This design was run with a modified .lib file in place of the original IHP SG13G2 PDK's. Gate delays, capacitances and power were changed (see the excerpt below), so these are not the results of the original IHP SG13G2. The PDK's .lef, .gds and wire RC files are unchanged.

### src/rtl/ovi_vpu_responder.sv
// Behavioural VPU responder for the OVI issue/dispatch/completed channels.
// Optional random completion latency is enabled by defining OVI_RESP_RANDLAT_EN.
module ovi_vpu_responder #(
  parameter int unsigned DEPTH     = 4,
  parameter int unsigned LATENCY   = 3,
  parameter logic [7:0]  LFSR_SEED = 8'hA5
) (
  input  logic                         CLK,
  input  logic                         RESET,
  input  logic                         ISSUE_VALID,
  input  logic [31:0]                  ISSUE_INSTR,
  input  logic [4:0]                   ISSUE_SB_ID,
  input  logic [39:0]                  ISSUE_CSR,
  input  logic [63:0]                  ISSUE_DATA,
  output logic                         ISSUE_CREDIT,
  input  logic                         DISPATCH_VALID,
  input  logic                         DISPATCH_NEXT_SENIOR,
  input  logic                         DISPATCH_KILL,
  input  logic [4:0]                   DISPATCH_SB_ID,
  output logic                         COMPLETED_VALID,
  output logic [4:0]                   COMPLETED_SB_ID,
  output logic [4:0]                   COMPLETED_FFLAGS,
  output logic                         COMPLETED_VXSAT,
  output logic [63:0]                  COMPLETED_DEST_REG,
  output logic [13:0]                  COMPLETED_VSTART,
  output logic                         COMPLETED_ILLEGAL,
  output logic                         PROTO_ERR,
  output logic [$clog2(DEPTH):0]       OCCUPANCY
);

  localparam int unsigned AW = $clog2(DEPTH);
  localparam int unsigned CW = AW + 1;
  localparam logic [CW-1:0] DEPTH_C = CW'(DEPTH);
  localparam logic [7:0]    LAT_C   = 8'(LATENCY - 1);

  typedef enum logic [1:0] {H_IDLE, H_WAIT, H_DONE} head_state_e;
  typedef enum logic {T_INIT, T_RUN} top_state_e;

  // Handshake: ISSUE_VALID and DISPATCH_VALID are single-cycle strobes with no
  // back-pressure; the issuer may only issue against credits it holds, and
  // every strobe is consumed in the cycle it is high.

  logic [4:0]       sb_q   [DEPTH];
  logic [63:0]      data_q [DEPTH];
  logic [DEPTH-1:0] ill_q;
  logic [DEPTH-1:0] disp_q, disp_d, kill_q, kill_d;
  logic [AW-1:0]    head_q, head_d, tail_q, tail_d, dptr_q, dptr_d;
  logic [CW-1:0]    count_q, count_d, undisp_q, undisp_d;
  logic [CW-1:0]    pend_q, pend_d, init_q, init_d;
  logic [7:0]       lat_q, lat_d, lat_load;
  logic             proto_q, proto_d;
  head_state_e      hs_q, hs_d;
  top_state_e       top_q, top_d;

  logic full, push, push_err, head_valid, disp_any, disp_apply, disp_kill, disp_err;
  logic disp_hit_head, head_disp, head_kill, pop, comp_valid, credit, run_pulse;
  logic issue_ill;

`ifdef OVI_RESP_RANDLAT_EN
  logic [7:0] lfsr_q;
  always_ff @(posedge CLK) begin
    if (RESET) lfsr_q <= LFSR_SEED;
    else       lfsr_q <= {lfsr_q[6:0], lfsr_q[7] ^ lfsr_q[5] ^ lfsr_q[4] ^ lfsr_q[3]};
  end
  assign lat_load = {5'b0, lfsr_q[2:0]};
  logic unused_ok;
  assign unused_ok = ^{ISSUE_CSR, ISSUE_INSTR[31:7], LAT_C};
`else
  assign lat_load = LAT_C;
  logic unused_ok;
  assign unused_ok = ^{ISSUE_CSR, ISSUE_INSTR[31:7], LFSR_SEED};
`endif

  assign issue_ill = !(ISSUE_INSTR[6:0] inside {7'h57, 7'h07, 7'h27});

  // Dispatch targets the oldest undispatched entry; a malformed strobe is
  // flagged but still applied as a kill.
  always_comb begin
    full          = (count_q == DEPTH_C);
    push          = ISSUE_VALID && !full;
    push_err      = ISSUE_VALID && full;
    head_valid    = (count_q != '0);
    disp_any      = (undisp_q != '0);
    disp_apply    = DISPATCH_VALID && disp_any;
    disp_kill     = DISPATCH_KILL || !DISPATCH_NEXT_SENIOR;
    disp_err      = DISPATCH_VALID && (!disp_any || (DISPATCH_KILL == DISPATCH_NEXT_SENIOR) ||
                    (DISPATCH_SB_ID != sb_q[dptr_q]));
    disp_hit_head = disp_apply && (dptr_q == head_q);
    head_disp     = disp_q[head_q] || disp_hit_head;
    head_kill     = kill_q[head_q] || (disp_hit_head && disp_kill);
  end

  // Head FSM sees this cycle's dispatch so a freshly committed head starts at once.
  always_comb begin
    hs_d       = hs_q;
    lat_d      = lat_q;
    pop        = 1'b0;
    comp_valid = 1'b0;
    case (hs_q)
      H_IDLE: begin
        if (head_valid && head_disp) begin
          if (head_kill) begin
            pop = 1'b1;
          end else begin
            hs_d  = H_WAIT;
            lat_d = lat_load;
          end
        end
      end
      H_WAIT: begin
        if (lat_q == 8'd0) hs_d = H_DONE;
        else               lat_d = lat_q - 8'd1;
      end
      H_DONE: begin
        comp_valid = 1'b1;
        pop        = 1'b1;
        hs_d       = H_IDLE;
      end
      default: hs_d = H_IDLE;
    endcase
  end

  always_comb begin
    top_d     = top_q;
    init_d    = init_q;
    credit    = 1'b0;
    run_pulse = 1'b0;
    case (top_q)
      T_INIT: begin
        credit = (init_q != '0);
        if (init_q != '0) init_d = init_q - CW'(1);
        if (init_q <= CW'(1)) top_d = T_RUN;
      end
      T_RUN: begin
        credit    = (pend_q != '0);
        run_pulse = credit;
      end
      default: top_d = T_INIT;
    endcase
    pend_d = pend_q + CW'(pop) - CW'(run_pulse);
  end

  always_comb begin
    disp_d = disp_q;
    kill_d = kill_q;
    if (disp_apply) begin
      disp_d[dptr_q] = 1'b1;
      kill_d[dptr_q] = disp_kill;
    end
    if (push) begin
      disp_d[tail_q] = 1'b0;
      kill_d[tail_q] = 1'b0;
    end
    if (pop) begin
      disp_d[head_q] = 1'b0;
      kill_d[head_q] = 1'b0;
    end
    head_d   = head_q + AW'(pop);
    tail_d   = tail_q + AW'(push);
    dptr_d   = dptr_q + AW'(disp_apply);
    count_d  = count_q + CW'(push) - CW'(pop);
    undisp_d = undisp_q + CW'(push) - CW'(disp_apply);
    proto_d  = proto_q || push_err || disp_err;
  end

  always_ff @(posedge CLK) begin
    if (RESET) begin
      head_q   <= '0;
      tail_q   <= '0;
      dptr_q   <= '0;
      count_q  <= '0;
      undisp_q <= '0;
      disp_q   <= '0;
      kill_q   <= '0;
      pend_q   <= '0;
      init_q   <= DEPTH_C;
      lat_q    <= '0;
      proto_q  <= 1'b0;
      hs_q     <= H_IDLE;
      top_q    <= T_INIT;
    end else begin
      head_q   <= head_d;
      tail_q   <= tail_d;
      dptr_q   <= dptr_d;
      count_q  <= count_d;
      undisp_q <= undisp_d;
      disp_q   <= disp_d;
      kill_q   <= kill_d;
      pend_q   <= pend_d;
      init_q   <= init_d;
      lat_q    <= lat_d;
      proto_q  <= proto_d;
      hs_q     <= hs_d;
      top_q    <= top_d;
    end
  end

  // Payload storage needs no reset: entries are only read while counted valid.
  always_ff @(posedge CLK) begin
    if (push) begin
      sb_q[tail_q]   <= ISSUE_SB_ID;
      data_q[tail_q] <= ISSUE_DATA;
      ill_q[tail_q]  <= issue_ill;
    end
  end

  assign ISSUE_CREDIT       = credit && !RESET;
  assign COMPLETED_VALID    = comp_valid && !RESET;
  assign COMPLETED_SB_ID    = COMPLETED_VALID ? sb_q[head_q] : '0;
  assign COMPLETED_DEST_REG = COMPLETED_VALID ? data_q[head_q] : '0;
  assign COMPLETED_ILLEGAL  = COMPLETED_VALID && ill_q[head_q];
  assign COMPLETED_FFLAGS   = '0;
  assign COMPLETED_VXSAT    = 1'b0;
  assign COMPLETED_VSTART   = '0;
  assign PROTO_ERR          = proto_q;
  assign OCCUPANCY          = count_q;

endmodule

### config.mk
export PLATFORM = ihp-sg13g2
export DESIGN_NAME = ovi_vpu_responder
export DESIGN_NICKNAME = d
export VERILOG_FILES = /design/src/rtl/ovi_vpu_responder.sv
export SDC_FILE = /design/constraint.sdc
export NUM_CORES = 1
export LEC_CHECK = 0
export ABC_AREA = 1
export BUFFER_PORTS_ARGS = -buffer_cell sg13g2_buf_4
export CAP_MARGIN = 20
export CORE_MARGIN = 18
export CORE_UTILIZATION = 28
export CTS_BUF_LIST = sg13g2_buf_4
export DETAILED_ROUTE_END_ITERATION = 8
export GPL_TIMING_DRIVEN = 0
export LIB_FILES = /design/modified/sg13g2_stdcell_typ_1p20V_25C.lib
export PLACE_DENSITY_LB_ADDON = 0.2
export SLEW_MARGIN = 20
export SYNTH_ARGS = -nofsm -noshare
export SYNTH_HDL_FRONTEND = slang
export SYNTH_SLANG_ARGS = --single-unit
### constraint.sdc
create_clock -name CLK -period 1.4 [get_ports CLK]
set_input_delay 0.07 -clock CLK [delete_from_list [all_inputs] [get_ports CLK]]
set_output_delay 0.07 -clock CLK [all_outputs]
set_load 0.01 [all_outputs]
### ihp-sg13g2_excerpts/config.mk
# From ihp-sg13g2/config.mk (excerpt)
# A value set with ?= is a default, which the design's own settings replace.
export DONT_USE_CELLS += \
sg13g2_lgcp_1 \
sg13g2_sighold \
sg13g2_slgcp_1 \
sg13g2_dfrbp_2
export CORE_MARGIN ?= 17.5
export PLACE_DENSITY ?= 0.65
export MIN_ROUTING_LAYER    ?= Metal2
export MAX_ROUTING_LAYER    ?= Metal5
### ihp-sg13g2_excerpts/tech.lef
# From ihp-sg13g2/lef/sg13g2_tech.lef (excerpt)
LAYER Metal2
  TYPE ROUTING ;
  DIRECTION VERTICAL ;
  PITCH 0.48 ;
  WIDTH 0.20 ;
END Metal2
LAYER Metal3
  TYPE ROUTING ;
  DIRECTION HORIZONTAL ;
  PITCH 0.42 ;
  WIDTH 0.20 ;
END Metal3
LAYER Metal4
  TYPE ROUTING ;
  DIRECTION VERTICAL ;
  PITCH 0.48 ;
  WIDTH 0.20 ;
END Metal4
LAYER Metal5
  TYPE ROUTING ;
  DIRECTION HORIZONTAL ;
  PITCH 0.42 ;
  WIDTH 0.20 ;
END Metal5
# From ihp-sg13g2/lef/sg13g2_stdcell.lef (excerpt)
SITE CoreSite
  CLASS CORE ;
  SIZE 0.48 BY 3.78 ;
END CoreSite
### ihp-sg13g2_excerpts/setRC.tcl
# From ihp-sg13g2/setRC.tcl (excerpt)
# Resistance in kohm and capacitance in pF, per um of wire. Final timing uses extracted values instead.
set_layer_rc -layer Metal2 -resistance 2.53519E-03 -capacitance 1.69121E-04
set_layer_rc -layer Metal3 -resistance 1.54329E-03 -capacitance 1.82832E-04
set_layer_rc -layer Metal4 -resistance 6.31424E-04 -capacitance 1.66454E-04
set_layer_rc -layer Metal5 -resistance 6.84051E-04 -capacitance 8.57431E-05
set_wire_rc -signal -resistance 2.07259E-03 -capacitance 1.73072E-04
set_wire_rc -clock -resistance 2.48603E-03 -capacitance 1.44812E-04
### ihp-sg13g2_excerpts/modified/cells.lib
/* modified .lib (not the original values) */
/* Excerpt of the modified library that the flow read. It holds, for a selection of cell families,
   the type with the most total area after synthesis of the first run. Some cells of the worst setup
   path after synthesis of the first run are included. Delay tables are given for some arcs of that
   path, cut to the rows and columns near its slews and loads. The other tables are samples, cut to
   their first index points. Everything else is left out. */
/* /design/modified/sg13g2_stdcell_typ_1p20V_25C.lib (modified) */
library (sg13g2_stdcell_typ_1p20V_25C) {
  delay_model : table_lookup;
  capacitive_load_unit (1,pf);
  leakage_power_unit : "1pW";
  time_unit : "1ns";
  voltage_unit : "1V";
  nom_voltage : 1.2;
  power_lut_template (POWER_7x7ds1) {
    variable_1 : input_transition_time;
    variable_2 : total_output_net_capacitance;
  }
  lu_table_template (TIMING_DELAY_7x7ds1) {
    variable_1 : input_net_transition;
    variable_2 : total_output_net_capacitance;
  }
  power_lut_template (passive_POWER_7x1ds1) {
    variable_1 : input_transition_time;
  }
  cell (sg13g2_a21o_1) {
    area : 12.7008;
    cell_leakage_power : 188.372;
    pin (X) {
      direction : "output";
      function : "((A1*A2)+B1)";
      max_capacitance : 0.3;
      timing () {
        related_pin : "A1";
        timing_sense : positive_unate;
        timing_type : combinational;
        cell_rise (TIMING_DELAY_7x7ds1) {
          index_1 ("0.0186, 0.0966");
          index_2 ("0.001, 0.0234, 0.039");
          values ( \
            "0.131653, 0.24688, 0.318621", \
            "0.190128, 0.305558, 0.377265" \
          );
        }
      }
    }
    pin (A1) {
      direction : "input";
      capacitance : 0.00236429;
    }
    pin (A2) {
      direction : "input";
      capacitance : 0.00244239;
    }
    pin (B1) {
      direction : "input";
      capacitance : 0.00228952;
    }
  }
  cell (sg13g2_and3_1) {
    area : 12.7008;
    cell_leakage_power : 224.393;
    pin (X) {
      direction : "output";
      function : "(A*B*C)";
      max_capacitance : 0.3;
      timing () {
        related_pin : "A";
        timing_sense : positive_unate;
        timing_type : combinational;
        cell_rise (TIMING_DELAY_7x7ds1) {
          index_1 ("0.0186, 0.0966");
          index_2 ("0.001, 0.0234, 0.039");
          values ( \
            "0.14474, 0.266468, 0.337248", \
            "0.195937, 0.318487, 0.389731" \
          );
        }
      }
    }
    pin (A) {
      direction : "input";
      capacitance : 0.00266251;
    }
    pin (B) {
      direction : "input";
      capacitance : 0.00264013;
    }
    pin (C) {
      direction : "input";
      capacitance : 0.0026486;
    }
  }
  cell (sg13g2_buf_1) {
    area : 7.2576;
    cell_leakage_power : 123.555;
    pin (X) {
      direction : "output";
      function : "A";
      max_capacitance : 0.3;
    }
    pin (A) {
      direction : "input";
      capacitance : 0.00244446;
    }
  }
  cell (sg13g2_buf_8) {
    area : 23.5872;
    pin (X) {
      direction : "output";
      function : "A";
      max_capacitance : 2.4;
      timing () {
        related_pin : "A";
        timing_sense : positive_unate;
        timing_type : combinational;
        cell_rise (TIMING_DELAY_7x7ds1) {
          index_1 ("0.0186, 0.0966");
          index_2 ("0.001, 0.1872, 0.312");
          values ( \
            "0.0597813, 0.137721, 0.184658", \
            "0.100236, 0.179434, 0.226212" \
          );
        }
      }
    }
    pin (A) {
      direction : "input";
      capacitance : 0.00925104;
    }
  }
  cell (sg13g2_dfrbpq_1) {
    area : 48.9888;
    cell_leakage_power : 1082.29;
    pin (Q) {
      direction : "output";
      function : "IQ";
      max_capacitance : 0.3;
      timing () {
        related_pin : "CLK";
        timing_sense : non_unate;
        timing_type : rising_edge;
        cell_fall (TIMING_DELAY_7x7ds1) {
          index_1 ("0.0186, 0.0966");
          index_2 ("0.001, 0.0234");
          values ( \
            "0.185142, 0.250942", \
            "0.230273, 0.296224" \
          );
        }
      }
    }
    pin (CLK) {
      direction : "input";
      capacitance : 0.0025758;
      internal_power () {
        rise_power (passive_POWER_7x1ds1) {
          index_1 ("0.0186, 0.0966, 0.174");
          values ( \
            "0.0109363, 0.0105539, 0.01058" \
          );
        }
      }
    }
    pin (D) {
      direction : "input";
      capacitance : 0.00132025;
    }
    pin (RESET_B) {
      direction : "input";
      capacitance : 0.00473059;
    }
    ff (IQ,IQN) {
      clear : "RESET_B'";
      clocked_on : "CLK";
      next_state : "D";
    }
  }
  cell (sg13g2_inv_1) {
    area : 5.4432;
    cell_leakage_power : 88.2045;
    pin (Y) {
      direction : "output";
      function : "!(A)";
      max_capacitance : 0.3;
      timing () {
        related_pin : "A";
        timing_sense : negative_unate;
        timing_type : combinational;
        cell_rise (TIMING_DELAY_7x7ds1) {
          index_1 ("0.0186, 0.0966, 0.174");
          index_2 ("0.001, 0.0234, 0.039");
          values ( \
            "0.0197421, 0.081501, 0.123012", \
            "0.0382401, 0.122284, 0.165448", \
            "0.0474809, 0.154589, 0.202788" \
          );
        }
      }
    }
    pin (A) {
      direction : "input";
      capacitance : 0.00312552;
    }
  }
  cell (sg13g2_mux2_1) {
    area : 18.144;
    cell_leakage_power : 371.972;
    pin (X) {
      direction : "output";
      function : "(!S*A0)+(S*A1)";
      max_capacitance : 0.3;
      timing () {
        related_pin : "A0";
        timing_sense : positive_unate;
        timing_type : combinational;
        cell_rise (TIMING_DELAY_7x7ds1) {
          index_1 ("0.0186, 0.0966, 0.174");
          index_2 ("0.001, 0.0234");
          values ( \
            "0.101091, 0.191455", \
            "0.146533, 0.237323", \
            "0.177456, 0.269389" \
          );
        }
      }
    }
    pin (A0) {
      direction : "input";
      capacitance : 0.00311422;
    }
    pin (A1) {
      direction : "input";
      capacitance : 0.00323076;
    }
    pin (S) {
      direction : "input";
      capacitance : 0.00565635;
    }
  }
  cell (sg13g2_nand2_1) {
    area : 7.2576;
    cell_leakage_power : 177.928;
    pin (Y) {
      direction : "output";
      function : "!(A*B)";
      max_capacitance : 0.3;
      timing () {
        related_pin : "A";
        timing_sense : negative_unate;
        timing_type : combinational;
        cell_fall (TIMING_DELAY_7x7ds1) {
          index_1 ("0.0186, 0.0966, 0.174");
          index_2 ("0.001, 0.0234, 0.039");
          values ( \
            "0.0289433, 0.119176, 0.180368", \
            "0.050814, 0.158975, 0.22097", \
            "0.0631418, 0.19315, 0.259382" \
          );
        }
      }
      internal_power () {
        related_pin : "B";
        rise_power (POWER_7x7ds1) {
          index_1 ("0.0186, 0.0966, 0.174");
          index_2 ("0.001, 0.0234, 0.039");
          values ( \
            "0.00224424, 0.00241398, 0.00238558", \
            "0.00206872, 0.00225736, 0.00226334", \
            "0.00220257, 0.00218641, 0.00222911" \
          );
        }
      }
    }
    pin (A) {
      direction : "input";
      capacitance : 0.00372285;
    }
    pin (B) {
      direction : "input";
      capacitance : 0.00384177;
    }
  }
  cell (sg13g2_nor2_1) {
    area : 7.2576;
    cell_leakage_power : 101.167;
    pin (Y) {
      direction : "output";
      function : "!(A+B)";
      max_capacitance : 0.3;
      timing () {
        related_pin : "B";
        timing_sense : negative_unate;
        timing_type : combinational;
        cell_fall (TIMING_DELAY_7x7ds1) {
          index_1 ("0.0186, 0.0966");
          index_2 ("0.001, 0.0234, 0.039");
          values ( \
            "0.0320305, 0.107661, 0.157988", \
            "0.0630669, 0.17488, 0.229499" \
          );
        }
      }
    }
    pin (A) {
      direction : "input";
      capacitance : 0.00301027;
    }
    pin (B) {
      direction : "input";
      capacitance : 0.00288987;
    }
  }
  cell (sg13g2_o21ai_1) {
    area : 9.072;
    cell_leakage_power : 243.149;
    pin (Y) {
      direction : "output";
      function : "!((A1+A2)*B1)";
      max_capacitance : 0.3;
      timing () {
        related_pin : "A2";
        timing_sense : negative_unate;
        timing_type : combinational;
        cell_rise (TIMING_DELAY_7x7ds1) {
          index_1 ("0.0186, 0.0966");
          index_2 ("0.001, 0.0234");
          values ( \
            "0.057899, 0.2142", \
            "0.0870184, 0.249472" \
          );
        }
      }
      internal_power () {
        related_pin : "B1";
        rise_power (POWER_7x7ds1) {
          index_1 ("0.0186, 0.0966");
          index_2 ("0.001, 0.0234");
          values ( \
            "0.00201958, 0.00263202", \
            "0.00183669, 0.00235055" \
          );
        }
      }
    }
    pin (A1) {
      direction : "input";
      capacitance : 0.00293325;
    }
    pin (A2) {
      direction : "input";
      capacitance : 0.00290632;
    }
    pin (B1) {
      direction : "input";
      capacitance : 0.00279238;
    }
  }
  cell (sg13g2_or2_1) {
    area : 9.072;
    cell_leakage_power : 224.045;
    pin (X) {
      direction : "output";
      function : "(A+B)";
      max_capacitance : 0.3;
      timing () {
        related_pin : "A";
        timing_sense : positive_unate;
        timing_type : combinational;
        cell_rise (TIMING_DELAY_7x7ds1) {
          index_1 ("0.0186, 0.0966");
          index_2 ("0.001, 0.0234");
          values ( \
            "0.0907504, 0.196969", \
            "0.150584, 0.257645" \
          );
        }
      }
    }
    pin (A) {
      direction : "input";
      capacitance : 0.00264156;
    }
    pin (B) {
      direction : "input";
      capacitance : 0.00245792;
    }
  }
  cell (sg13g2_tiehi) {
    area : 7.2576;
    cell_leakage_power : 70.26;
    pin (L_HI) {
      direction : "output";
      function : "1";
    }
  }
  cell (sg13g2_xnor2_1) {
    area : 14.5152;
    cell_leakage_power : 274.621;
    pin (Y) {
      direction : "output";
      function : "!(A^B)";
      max_capacitance : 0.3;
      timing () {
        related_pin : "A";
        timing_sense : non_unate;
        timing_type : combinational;
        cell_rise (TIMING_DELAY_7x7ds1) {
          index_1 ("0.0186, 0.0966");
          index_2 ("0.001, 0.0234");
          values ( \
            "0.0766985, 0.262845", \
            "0.115532, 0.308202" \
          );
        }
      }
    }
    pin (A) {
      direction : "input";
      capacitance : 0.0059591;
    }
    pin (B) {
      direction : "input";
      capacitance : 0.00539361;
    }
  }
}
# results with the modified .lib
## Use of the excerpt's cells after synthesis of the first run

Instances and area:

| cell type | count | area of all instances (um2) |
|---|---|---|
| dfrbpq_1 | 318 | 15578.4 |
| o21ai_1 | 515 | 4672.1 |
| nand2_1 | 515 | 3737.7 |
| inv_1 | 366 | 1992.2 |
| buf_1 | 96 | 696.7 |
| xnor2_1 | 7 | 101.6 |
| a21o_1 | 7 | 88.9 |
| buf_8 | 3 | 70.8 |
| nor2_1 | 7 | 50.8 |
| mux2_1 | 2 | 36.3 |
| and3_1 | 1 | 12.7 |
| or2_1 | 1 | 9.1 |
| tiehi | 1 | 7.3 |
| other types (16) | 130 | 1251.9 |
| total | 1969 | 28306.4 |

## Worst setup path after synthesis of the first run, arc by arc

Ideal clock, no wire load.

| start of the path | value |
|---|---|
| path type | reg2reg |
| launch clock arrival | 0.0000 ns |

Arcs:

| cell type | timing arc | transitions | slew at the input (ns) | fanout | load (pF) | cell delay (ns) |
|---|---|---|---|---|---|---|
| dfrbpq_1 | CLK to Q | rise to fall | 0.0000 | 1 | 0.0091 | 0.1982 |
| buf_8 | A to X | fall to fall | 0.0452 | 7 | 0.0303 | 0.0921 |
| nor2_2 | A to Y | fall to rise | 0.0296 | 1 | 0.0094 | 0.0995 |
| buf_8 | A to X | rise to rise | 0.0861 | 9 | 0.0278 | 0.1062 |
| nand2_2 | A to Y | rise to fall | 0.0324 | 1 | 0.0027 | 0.0340 |
| o21ai_1 | B1 to Y | fall to rise | 0.0254 | 1 | 0.0030 | 0.0349 |
| nor2_1 | B to Y | rise to fall | 0.0677 | 1 | 0.0071 | 0.0782 |
| nand2_2 | B to Y | fall to rise | 0.0613 | 2 | 0.0103 | 0.0511 |
| inv_2 | A to Y | rise to fall | 0.0411 | 2 | 0.0065 | 0.0285 |
| o21ai_1 | A2 to Y | fall to rise | 0.0193 | 1 | 0.0042 | 0.0803 |
| buf_4 | A to X | rise to rise | 0.0788 | 6 | 0.0256 | 0.1320 |
| nand2_2 | A to Y | rise to fall | 0.0477 | 3 | 0.0110 | 0.0569 |
| nand2_1 | A to Y | fall to rise | 0.0475 | 1 | 0.0038 | 0.0379 |
| nand2_1 | A to Y | rise to fall | 0.0408 | 4 | 0.0121 | 0.0825 |
| inv_1 | A to Y | fall to rise | 0.0820 | 1 | 0.0073 | 0.0574 |
| nand2_2 | A to Y | rise to fall | 0.0475 | 2 | 0.0073 | 0.0485 |
| nand3_1 | A to Y | fall to rise | 0.0378 | 1 | 0.0038 | 0.0383 |
| nand3_1 | A to Y | rise to fall | 0.0405 | 1 | 0.0031 | 0.0614 |
| inv_1 | A to Y | fall to rise | 0.0611 | 1 | 0.0013 | 0.0308 |

| at the end point | value |
|---|---|
| data arrival time | 1.3486 ns |
| required time | 1.2604 ns |
| path slack | -0.0882 ns |

# results with the modified .lib
==> results.cfg, run 1 <==
[outcome]
status = finished, violations left
violations = fanout limit, setup timing

[floorplanning]
boundaryPins = 248
die_y_microns = 354
coreArea_sq_um = 99500
tap_cells = 0
initial_core_util_pct = 28.4
dieArea_sq_um = 125000
rows = 83
die_width_microns = 354

[cells_and_area]
fin_util_pct = 41.4
diodes = 0
area_growth_pct = 45.6
drive_above_1_share_pct = 20.4
final_area_sq_um = 41200
nets = 2973

[power]
p_leak_uw = 4.95
ir_worst_vdd_uv = 14800
power.density_nw_per_um2 = 729
power.total_uw = 30000

[worst_setup_path]
crit_path_top_delay_cell = dfrbpq_2
required_ns = 1.33
rr_endpoint = OCCUPANCY[2]
critical_path.max_stage_delay_ns = 0.24
crit_arrival_ns = 1.80
r2r_slack_ns = -0.46
critPathCaptureType = output pin
critPathKind = register to output pin
crit_start = head_q[1]
crit_chain = buf_8, nor2_2, buf_16, buf_4, buf_8, nand2_1, o21ai_1, o21ai_1, inv_1, buf_4
crit_fanout = 8
r2r.worst_path.cells = 18
worstReg2RegStart = head_q[1]
start_kind = register

[grt]
grt_pass1_wl_mm = 109
antenna_found_initial = 1
overflow = 0
grt_max_degree = 17
grt_usage_pct = 7.59
grt_pass1_vias = 15116

[worst_hold_path]
hold_path_end = ill_q[2]
min_delay_path_depth = 5
hold_class = primary input to register
hold_path.startpoint = ISSUE_INSTR[6]

[synth]
ys_ff_latch = 318
synth_comb_area_leader = compound AO/OA/AOI/OAI gates
synthSimpleGateAreaFrac_pct = 16.3
yosysTopAreaCell = dfrbpq_1
ys_seq_area_share_pct = 55.0
ys_types = 29
synth_compound_area_share_pct = 17.0
syn_avg_cell_area_sq_um = 14.4
yosysWarningCount = 1
synth_area_leaders = dfrbpq_1 55%, o21ai_1 17%, nand2_1 13%, inv_1 7.0%, buf_1 2.5%
synth_top_area_share_pct = 55.0
synth_area_sq_um = 28300
syn_inst = 1969
synth-xor-area-share_pct = 0.462
synthMuxAreaShare_pct = 0.128

[clock_network]
insertion_delay_ns = 0.51
h-tree-depth = 4
cts_buffer_depth = 3
cts_sinks = 318
cts_tree = built
cts-root-buf = buf_4
numCtsBuffers = 74
cts.clk_slew.worst_paths_ns = 0.05

[sta]
worst_slack_ns = -0.466
fin_skew_ns = 0.0193
maxSlewViolCount = 0
setup_violations = 317
hold_viol_final = 0
tightest_slew_ns = 0.264
drv_fanout = 1
fmax_mhz = 536
fin_crit_sh_pct = 133
relSlewSlack_pct = 89.5
grt_setup_unrepaired = yes
min_period_ns = 1.87

[routing]
wl_mm = 74.1
dr_total_vias = 14365
metal3_length_mm = 36.9
vias_per_cell = 5.02
metal2_length_mm = 35.9
ant_nets = 0
top_layer = Metal5
dr_wl_metal4_mm = 1.28
routedWlPerCell_microns = 25.9
drc = 0
first_iter_violations = 593
dr.pass1.iters = 5

[placement]
gp_congestion = 0.524
port_buffers = 162
dpl_cell_area_sq_um = 33800
hpwl_mm = 54.6

[flow_run]
maxCapViolations = 0
[power breakdown]
part,total [uW],internal (uW),switching (uW)
combinational,7410,3550,3850
sequential,18300,17000,1340
clock,4330,1920,2410
[flip-flops by register name, indices dropped and copies added, names as in the netlist, 4 cells and up]
name    cells
disp_q      4
ill_q       4
sb_q       20
kill_q      4
data_q    256
lat_q       8
[logic make-up (layout without fill, tap and decap cells)]
logic type,Yosys count,after routing
and+or+nand+nor,608,608
AOI/OAI and AO/OA,528,528
buffers and inverters,502,1056
DFF,318,318
xor gates and xnor gates,9,9
other,2,338
muxes,2,2
[routing by layer]
| metal | GRT usage [%] | vias to the layer above |
|---|---|---|
| Metal2 | 16.4 | 6389 |
| Metal3 | 14.1 | 177 |
| Metal4 | 0.0605 | 2 |
| Metal5 | 0 | - |
| Metal1 | - | 7797 |
[worst max-delay path: cells and delay by family (launching register included)]
family	cells	cell delay (ns)
AOI/OAI and AO/OA	2	0.18
buffers and inverters	6	0.62
DFF	1	0.24
and+or+nand+nor	2	0.22
[metrics by stage]
| step | TNS (ns) | hold WS, ns | cells | worst slack, ns |
|---|---|---|---|---|
| after CTS | -82.78 | 0.00932 | 2799 | -0.514 |
| final | -52.89 | 0.0392 | 2859 | -0.466 |
| after floorplan | -0.343 | 0.217 | 2305 | -0.0835 |
| after global routing | -104.49 | 0.00539 | 2859 | -0.642 |
| after detailed placement | -277.61 | 0.314 | 2570 | -1.02 |
| after global placement | -175.17 | 0.312 | 2467 | -0.697 |
[cell usage after synthesis]
library cell	count
nand2_1	515
o21ai_1	515
inv_1	366
dfrbpq_1	318
buf_1	96
nand3_1	45
buf_2	27
nand2b_1	14
nand2_2	10
a21o_1	7
nand4_1	7
nor2_1	7
xnor2_1	7
a21oi_1	5
inv_2	5
nor2_2	4
buf_4	3
buf_8	3
inv_4	2
mux2_1	2
nand3b_1	2
xor2_1	2
a22oi_1	1
and3_1	1
nand2b_2	1
nor3_1	1
or2_1	1
tiehi	1
tielo	1
[worst max-delay path by stage]
stage,end,depth (start not counted),slack [ns]
after floorplan,OCCUPANCY[2],18,-0.08
after global placement,data_q[2][55],10,-0.70
after detailed placement,data_q[2][53],12,-1.02
after CTS,COMPLETED_DEST_REG[62],10,-0.51
after global routing,COMPLETED_SB_ID[1],11,-0.64
final,COMPLETED_DEST_REG[52],10,-0.47
[cell usage in the layout (no fill, tap or decap)]
cell	n
dfrbpq_2	9
a21o_1	7
nand3_1	45
tiehi	318
a21oi_2	3
and3_1	1
o21ai_1	515
inv_4	7
or2_1	1
inv_1	363
buf_8	116
a21oi_1	2
buf_4	270
nand2b_1	14
inv_8	2
buf_1	98
buf_16	46
dfrbpq_1	309
mux2_1	2
buf_2	45
nand2b_2	1
xor2_1	2
xnor2_1	7
nor2_1	4
tielo	20
nand2_2	42
nor3_2	1
nand3b_1	2
dlygate4sd3_1	75
nand2_1	483
nor2_2	7
nand4_1	7
inv_2	34
a22oi_1	1
[what timing repair did]
item | in CTS | in global routing
endpoints found under the hold margin | 286 | 1
pin swaps | 22 | 62
setup buffers | 50 | 67
endpoints found under the setup margin | 382 | 378
gates resized for setup | 358 | 268
hold buffers | 73 | 2
[layout make-up]
| class | count | area (sq um) |
|---|---|---|
| fillers | 6294 | 58300 |
| multi-input cells | 1147 | 9760 |
| inverters | 373 | 2140 |
| repair buffers | 447 | 7730 |
| plain buffers | 122 | 2180 |
| tie cells | 338 | 2450 |
| clock inverters | 33 | 196 |
| clock buffers | 81 | 1180 |
| flip-flops and latches | 318 | 15600 |
No activity file was read; power rests on OpenSTA's default activity.
==> run 2: changes to the inputs <==
- ABC_AREA: 1 -> default
# results with the modified .lib
==> run 2 against run 1 <==
Compared with the run above:
- the flow still finishes with violations (fanout limit, setup timing)
- final cell count decreased by 32%
- sequential share of layout area decreased by 0.26 points
- combinational power grew 40%
- die area shrank 2.4%
- routed wire length fell by 19%
- final area rose by 0.76%
- critical path depth unchanged
- register-to-register slack worse by 0.16 ns
- clock skew increased by 0.0019 ns
- sequential power grew 3%
- sequential cell count did not move
- critical path type is now register to register
- critical endpoint is now OCCUPANCY[2]
==> results.cfg, run 2 <==
[outcome]
status = finished, violations left
violations = fanout limit, setup timing

[sta]
relSlewSlack_pct = 85.9
fmax_mhz = 496
grt_setup_unrepaired = yes
min_period_ns = 2.02
tightest_slew_ns = 0.354
fin_skew_ns = 0.0213
drv_fanout = 1
worst_slack_ns = -0.618
maxSlewViolCount = 0
setup_violations = 366
hold_viol_final = 0
fin_crit_sh_pct = 144

[synth]
post-synth-top-count-cell = dfrbpq_1
syn_inst = 1078
synth_area_leaders = dfrbpq_1 57%, mux2_1 18%, mux4_1 11%, and2_1 2.4%, buf_1 1.8%
synthFlopType = dfrbpq_1
yosysWarningCount = 1
synth_area_sq_um = 27600
yosysTopAreaCell = dfrbpq_1
synthTopCellsByCount = 318 x dfrbpq_1, 281 x mux2_1, 76 x mux4_1, 73 x and2_1, 68 x buf_1
ys_types = 38
syn_avg_cell_area_sq_um = 25.6
ys_ff_latch = 318
ys_seq_area_share_pct = 56.5
synth_top_area_share_pct = 56.5

[placement]
gp_congestion = 0.481
hpwl_mm = 42.4
port_buffers = 160
place_ws_ns = -1.56

[worst_setup_path]
critical_path.max_stage_delay_ns = 0.36
required_ns = 1.77
crit_path_top_delay_cell = or4_2
crit_arrival_ns = 2.38
start_kind = register
crit_chain = buf_8, buf_2, mux2_2, buf_1, nor3_2, nor3_2, buf_2, or4_2, a21o_1, nor4_2
critPathKind = register to register
crit_start = head_q[0]
worstReg2RegStart = head_q[0]
crit_fanout = 4
critPathCaptureType = register

[clock_network]
cts_tree = built
cts_buffer_depth = 3
cts.clk_slew.worst_paths_ns = 0.05
insertion_delay_ns = 0.56
h-tree-depth = 4
cts_sinks = 318
numCtsBuffers = 74
cts-root-buf = buf_4

[floorplanning]
die_width_microns = 350
rows = 82
tap_cells = 0
dieArea_sq_um = 122000
die_y_microns = 350
initial_core_util_pct = 28.4
boundaryPins = 248
coreArea_sq_um = 97200

[cells_and_area]
layout_commonest_cell = tiehi
largestRegisters = data_q x256, sb_q x20, lat_q x8
final_cell_mix = 318 x tiehi, 303 x dfrbpq_1, 281 x mux2_1, 240 x buf_4, 108 x buf_16
drive_above_1_share_pct = 26.9
nets = 2070
area_growth_pct = 50.7
largest_reg_flops = 256
final.fill_count = 5643
diodes = 0
regMostFlops = data_q

[power]
internal-power_uw = 26900
p_switching_uw = 6740
p_seq_share_pct = 56.1
p_sw_share_pct = 20.0
power.total_uw = 33600
p_clk_share_pct = 12.9
power.density_nw_per_um2 = 809
power_frac_comb_pct = 31.0
p_leak_uw = 4.84
ir_worst_vdd_uv = 9860

[grt]
antenna_found_initial = 0
grt_max_degree = 17
grt_pass1_wl_mm = 88.9
overflow = 0
grt_usage_pct = 6.46
grt_pass1_vias = 11534

[worst_hold_path]
hold_class = primary input to register
hold_path.startpoint = DISPATCH_KILL

[routing]
dr.pass1.iters = 4
first_iter_violations = 313
dr_total_vias = 10316
vias_per_cell = 5.28
ant_nets = 0
drc = 0
routedWlPerCell_microns = 30.7
wl_mm = 60.1

[flow_run]
maxCapViolations = 0
[run 2: cell types whose count changed after synthesis, moves of 73 or more]
cell and change:
o21ai_1 -491, nand2_1 -500, mux2_1 +279, mux4_1 +76, and2_1 +73, inv_1 -355
[run 2: repair_timing]
action / 4_1_cts / 5_1_grt
endpoints found under the hold margin: 292 / 4
endpoints found under the setup margin: 383 / 385
setup buffers: 104 / 36
gates resized for setup: 471 / 46
hold buffers: 77 / 4
pin swaps: 102 / 37
[run 2: power by group through the flow]
stage / logic [uW] / registers [uW] / clock network [uW]
after global placement: 7960 / 19000 / 0
after CTS: 10300 / 18900 / 4460
after floorplan: 6820 / 18500 / 0
final: 10400 / 18800 / 4320
after global routing: 11100 / 19200 / 4890
after detailed placement: 8220 / 19000 / 0
[run 2: critical path: cells and delay by family, from the launching register on]
| family | cells | cell delay, ns |
|---|---|---|
| buffers and inverters | 4 | 0.38 |
| and+or+nand+nor | 4 | 0.75 |
| AOI/OAI and AO/OA | 1 | 0.25 |
| DFF | 1 | 0.24 |
| muxes | 1 | 0.24 |
[run 2: cell type report]
| type | instances | area [sq um] | area share (%) |
|---|---|---|---|
| flip-flops and latches | 318 | 15600 | 37.6 |
| clock buffers | 81 | 1180 | 2.83 |
| clock inverters | 31 | 191 | 0.459 |
| tie cells | 338 | 2450 | 5.91 |
| plain buffers | 89 | 2210 | 5.32 |
| inverters | 12 | 67.1 | 0.162 |
| repair buffers | 442 | 8750 | 21.1 |
| multi-input cells | 643 | 11100 | 26.7 |
[run 2: per-layer routing]
layer	GRT usage, %	wire length (microns)	vias to the layer above
Metal3	10.8	26800	71
Metal2	15.5	32800	4600
Metal5	0	0	-
Metal4	0.0241	415	2
Metal1	-	-	5643
[run 2: final timing paths]
kind,to,slack (ns),cells after the start
worst min register to register,ill_q[3],0.34,2
worst max register to register,OCCUPANCY[2],-0.62,10
worst min-delay path,kill_q[2],0.09,6
worst max-delay path,OCCUPANCY[2],-0.62,10
[run 2: kinds of logic (layout without fill, tap and decap cells)]
family                 after synthesis  after routing  synth area share, %
XOR/XNOR                            14             14                0.737
flip-flops                         318            318                 56.5
multiplexers                       361            361                 29.3
AO/OA/AOI/OAI                       70             70                 2.53
AND/OR/NAND/NOR                    198            198                 6.71
other                                2            338               0.0527
buffers and inverters              115            655                 4.17
[run 2: stage by stage]
stage	instance area (sq um)	TNS (ns)	hold slack, ns	std cells	utilization, %
5_1_grt	41500	-122.99	0.0107	1954	42.8
2_1_floorplan	30400	-6.50	0.233	1414	-
4_1_cts	41100	-100.62	0.0169	1921	42.3
3_5_place_dp	33200	-426.97	0.323	1643	34.2
3_3_place_gp	32700	-141.63	0.317	1574	33.6
6_report	41500	-79.57	0.0946	1954	42.8
==> run 3: changes to the inputs <==
- CORE_ASPECT_RATIO: default -> 0.5
- clock period: 1.4 -> 1.9 ns (I/O delays scaled with it)
# results with the modified .lib
==> run 3 against run 2 <==
Compared with the run above:
- the run ends with setup timing unresolved
- sequential cell count unchanged
- global-route usage is 0.33 points lower
- worst hold slack worse by 0.025 ns
- count of clock-buffer cells in the layout down 16
- routed wire length fell by 1.6%
- non-clock buffer count is 77 lower
- critical path type unchanged
- largest cell class unchanged
==> results.cfg, run 3 (same netlist as run 2, synthesis figures left out) <==
[outcome]
status = finished, violations left
violations = setup timing

[sta]
min_period_ns = 1.94
setup_violations = 3
worst_slack_ns = -0.0407
tightest_slew_ns = 0.486
fmax_mhz = 515
drv_fanout = 0
relSlewSlack_pct = 80.6
hold_viol_final = 0
grt_setup_unrepaired = yes
hold_ws_ns = 0.0694
maxSlewViolCount = 0
fin_skew_ns = 0.0159
fin_crit_sh_pct = 102

[cells_and_area]
drive_above_1_share_pct = 23.5
layout.cells.non_filler = 1863
largestRegisters = data_q x256, sb_q x20, lat_q x8
regMostFlops = data_q
nets = 1978
largest_reg_flops = 256
final_area_sq_um = 38100
layout_commonest_cell = tiehi
final.fill_count = 5847
final_cell_mix = 318 x tiehi, 312 x dfrbpq_1, 281 x mux2_1, 235 x buf_4, 76 x mux4_1
area_growth_pct = 38.1
fin_util_pct = 39.2
diodes = 0

[floorplanning]
initial_core_util_pct = 28.4
dieArea_sq_um = 124000
boundaryPins = 248
tap_cells = 0
rows = 58
die_y_microns = 258
coreArea_sq_um = 97100
die_width_microns = 480

[routing]
dr_total_vias = 9907
first_iter_violations = 349
vias_per_cell = 5.32
wl_mm = 59.1
routedWlPerCell_microns = 31.7
drc = 0
ant_nets = 0
dr.pass1.iters = 4

[power]
ir_worst_vdd_uv = 6550
p_leak_uw = 5.00
power.density_nw_per_um2 = 620
power.total_uw = 23600

[placement]
hpwl_mm = 43.3
gp_congestion = 0.466
post-place-cells = 1642
dpl_cell_area_sq_um = 32800
port_buffers = 160

[clock_network]
insertion_delay_ns = 0.49
numCtsBuffers = 59
cts-root-buf = buf_4
cts_tree = built
cts.clk_slew.worst_paths_ns = 0.06
cts_buffer_depth = 3
cts_sinks = 318
h-tree-depth = 3

[worst_setup_path]
cp_top_family = buffers and inverters
critPathCaptureType = register
critical_path.max_stage_delay_ns = 0.27
critPathKind = register to register
start_kind = register
crit_fanout = 5
crit_arrival_ns = 2.25
crit_path_top_delay_cell = or3_1
critPathBufInv = 5
crit_chain = buf_8, buf_1, xnor2_1, nand4_1, buf_2, or3_1, a221oi_1, buf_2, buf_1, o21ai_1, a21oi_2
required_ns = 2.21

[grt]
grt_max_degree = 11
overflow = 0
grt_pass1_wl_mm = 85.9
grt_usage_pct = 6.13
antenna_found_initial = 0
grt_pass1_vias = 10853

[worst_hold_path]
hold_class = primary input to register

[flow_run]
maxCapViolations = 0
run 3: changes by cell type in the layout (fill, tap and decap cells not counted), sizes merged:
cell / change
buf: -87
dlygate4sd2: -1
dlygate4sd3: -5
inv: +2
run 3: where the power goes:
| group | internal [uW] | switching (uW) |
|---|---|---|
| Clock | 1150 | 1700 |
| Sequential | 12800 | 1030 |
| Combinational | 4900 | 1990 |
run 3: stage by stage:
step	setup WS, ns	setup TNS [ns]
after floorplan	0.0514	0
after global placement	-0.414	-76.09
after detailed placement	-1.02	-227.17
after CTS	-0.0582	-0.685
after global routing	-0.140	-6.32
final	-0.0407	-0.0905
run 3: path summary, 6_finish.rpt:
check / slack, ns / from / endpoint / depth (start not counted)
setup / recovery: -0.04 / head_q[0] / head_q[0] / 11
hold / removal: 0.07 / DISPATCH_KILL / kill_q[3] / 5
setup reg to reg: -0.04 / head_q[0] / head_q[0] / 11
hold reg to reg: 0.34 / ill_q[2] / ill_q[2] / 2
run 3: worst min-delay path, stage by stage:
cell and delay [ns]:
buf_4 0.07, nand2b_1 0.10, buf_8 0.11, nand2b_1 0.04, a221oi_1 0.09
run 3: layer usage:
| metal | global-route usage [%] | wire length (microns) | vias to the layer above |
|---|---|---|---|
| Metal5 | 0 | 1 | - |
| Metal1 | - | - | 5444 |
| Metal2 | 15.1 | 33200 | 4391 |
| Metal4 | 0.0309 | 448 | 2 |
| Metal3 | 9.94 | 25400 | 70 |
run 3: cell type report:
cell class                      count  area, sq um  area share, %
Inverter                           12         67.1          0.176
Buffer                             99         1690           4.44
Clock buffer                       65          943           2.48
Multi-Input combinational cell    643        11000           28.9
Sequential cell                   318        15600           41.0
Timing Repair Buffer              355         6130           16.1
Clock inverter                     33          200          0.524
Tie cell                          338         2450           6.44
run 3: repair_timing:
item / in CTS / in global routing
resized for setup: 286 / 67
hold buffers: 73 / 2
pin swaps: 51 / 64
hold endpoints to repair: 287 / 2
setup endpoints to repair: 376 / 286
setup buffers: 29 / 24
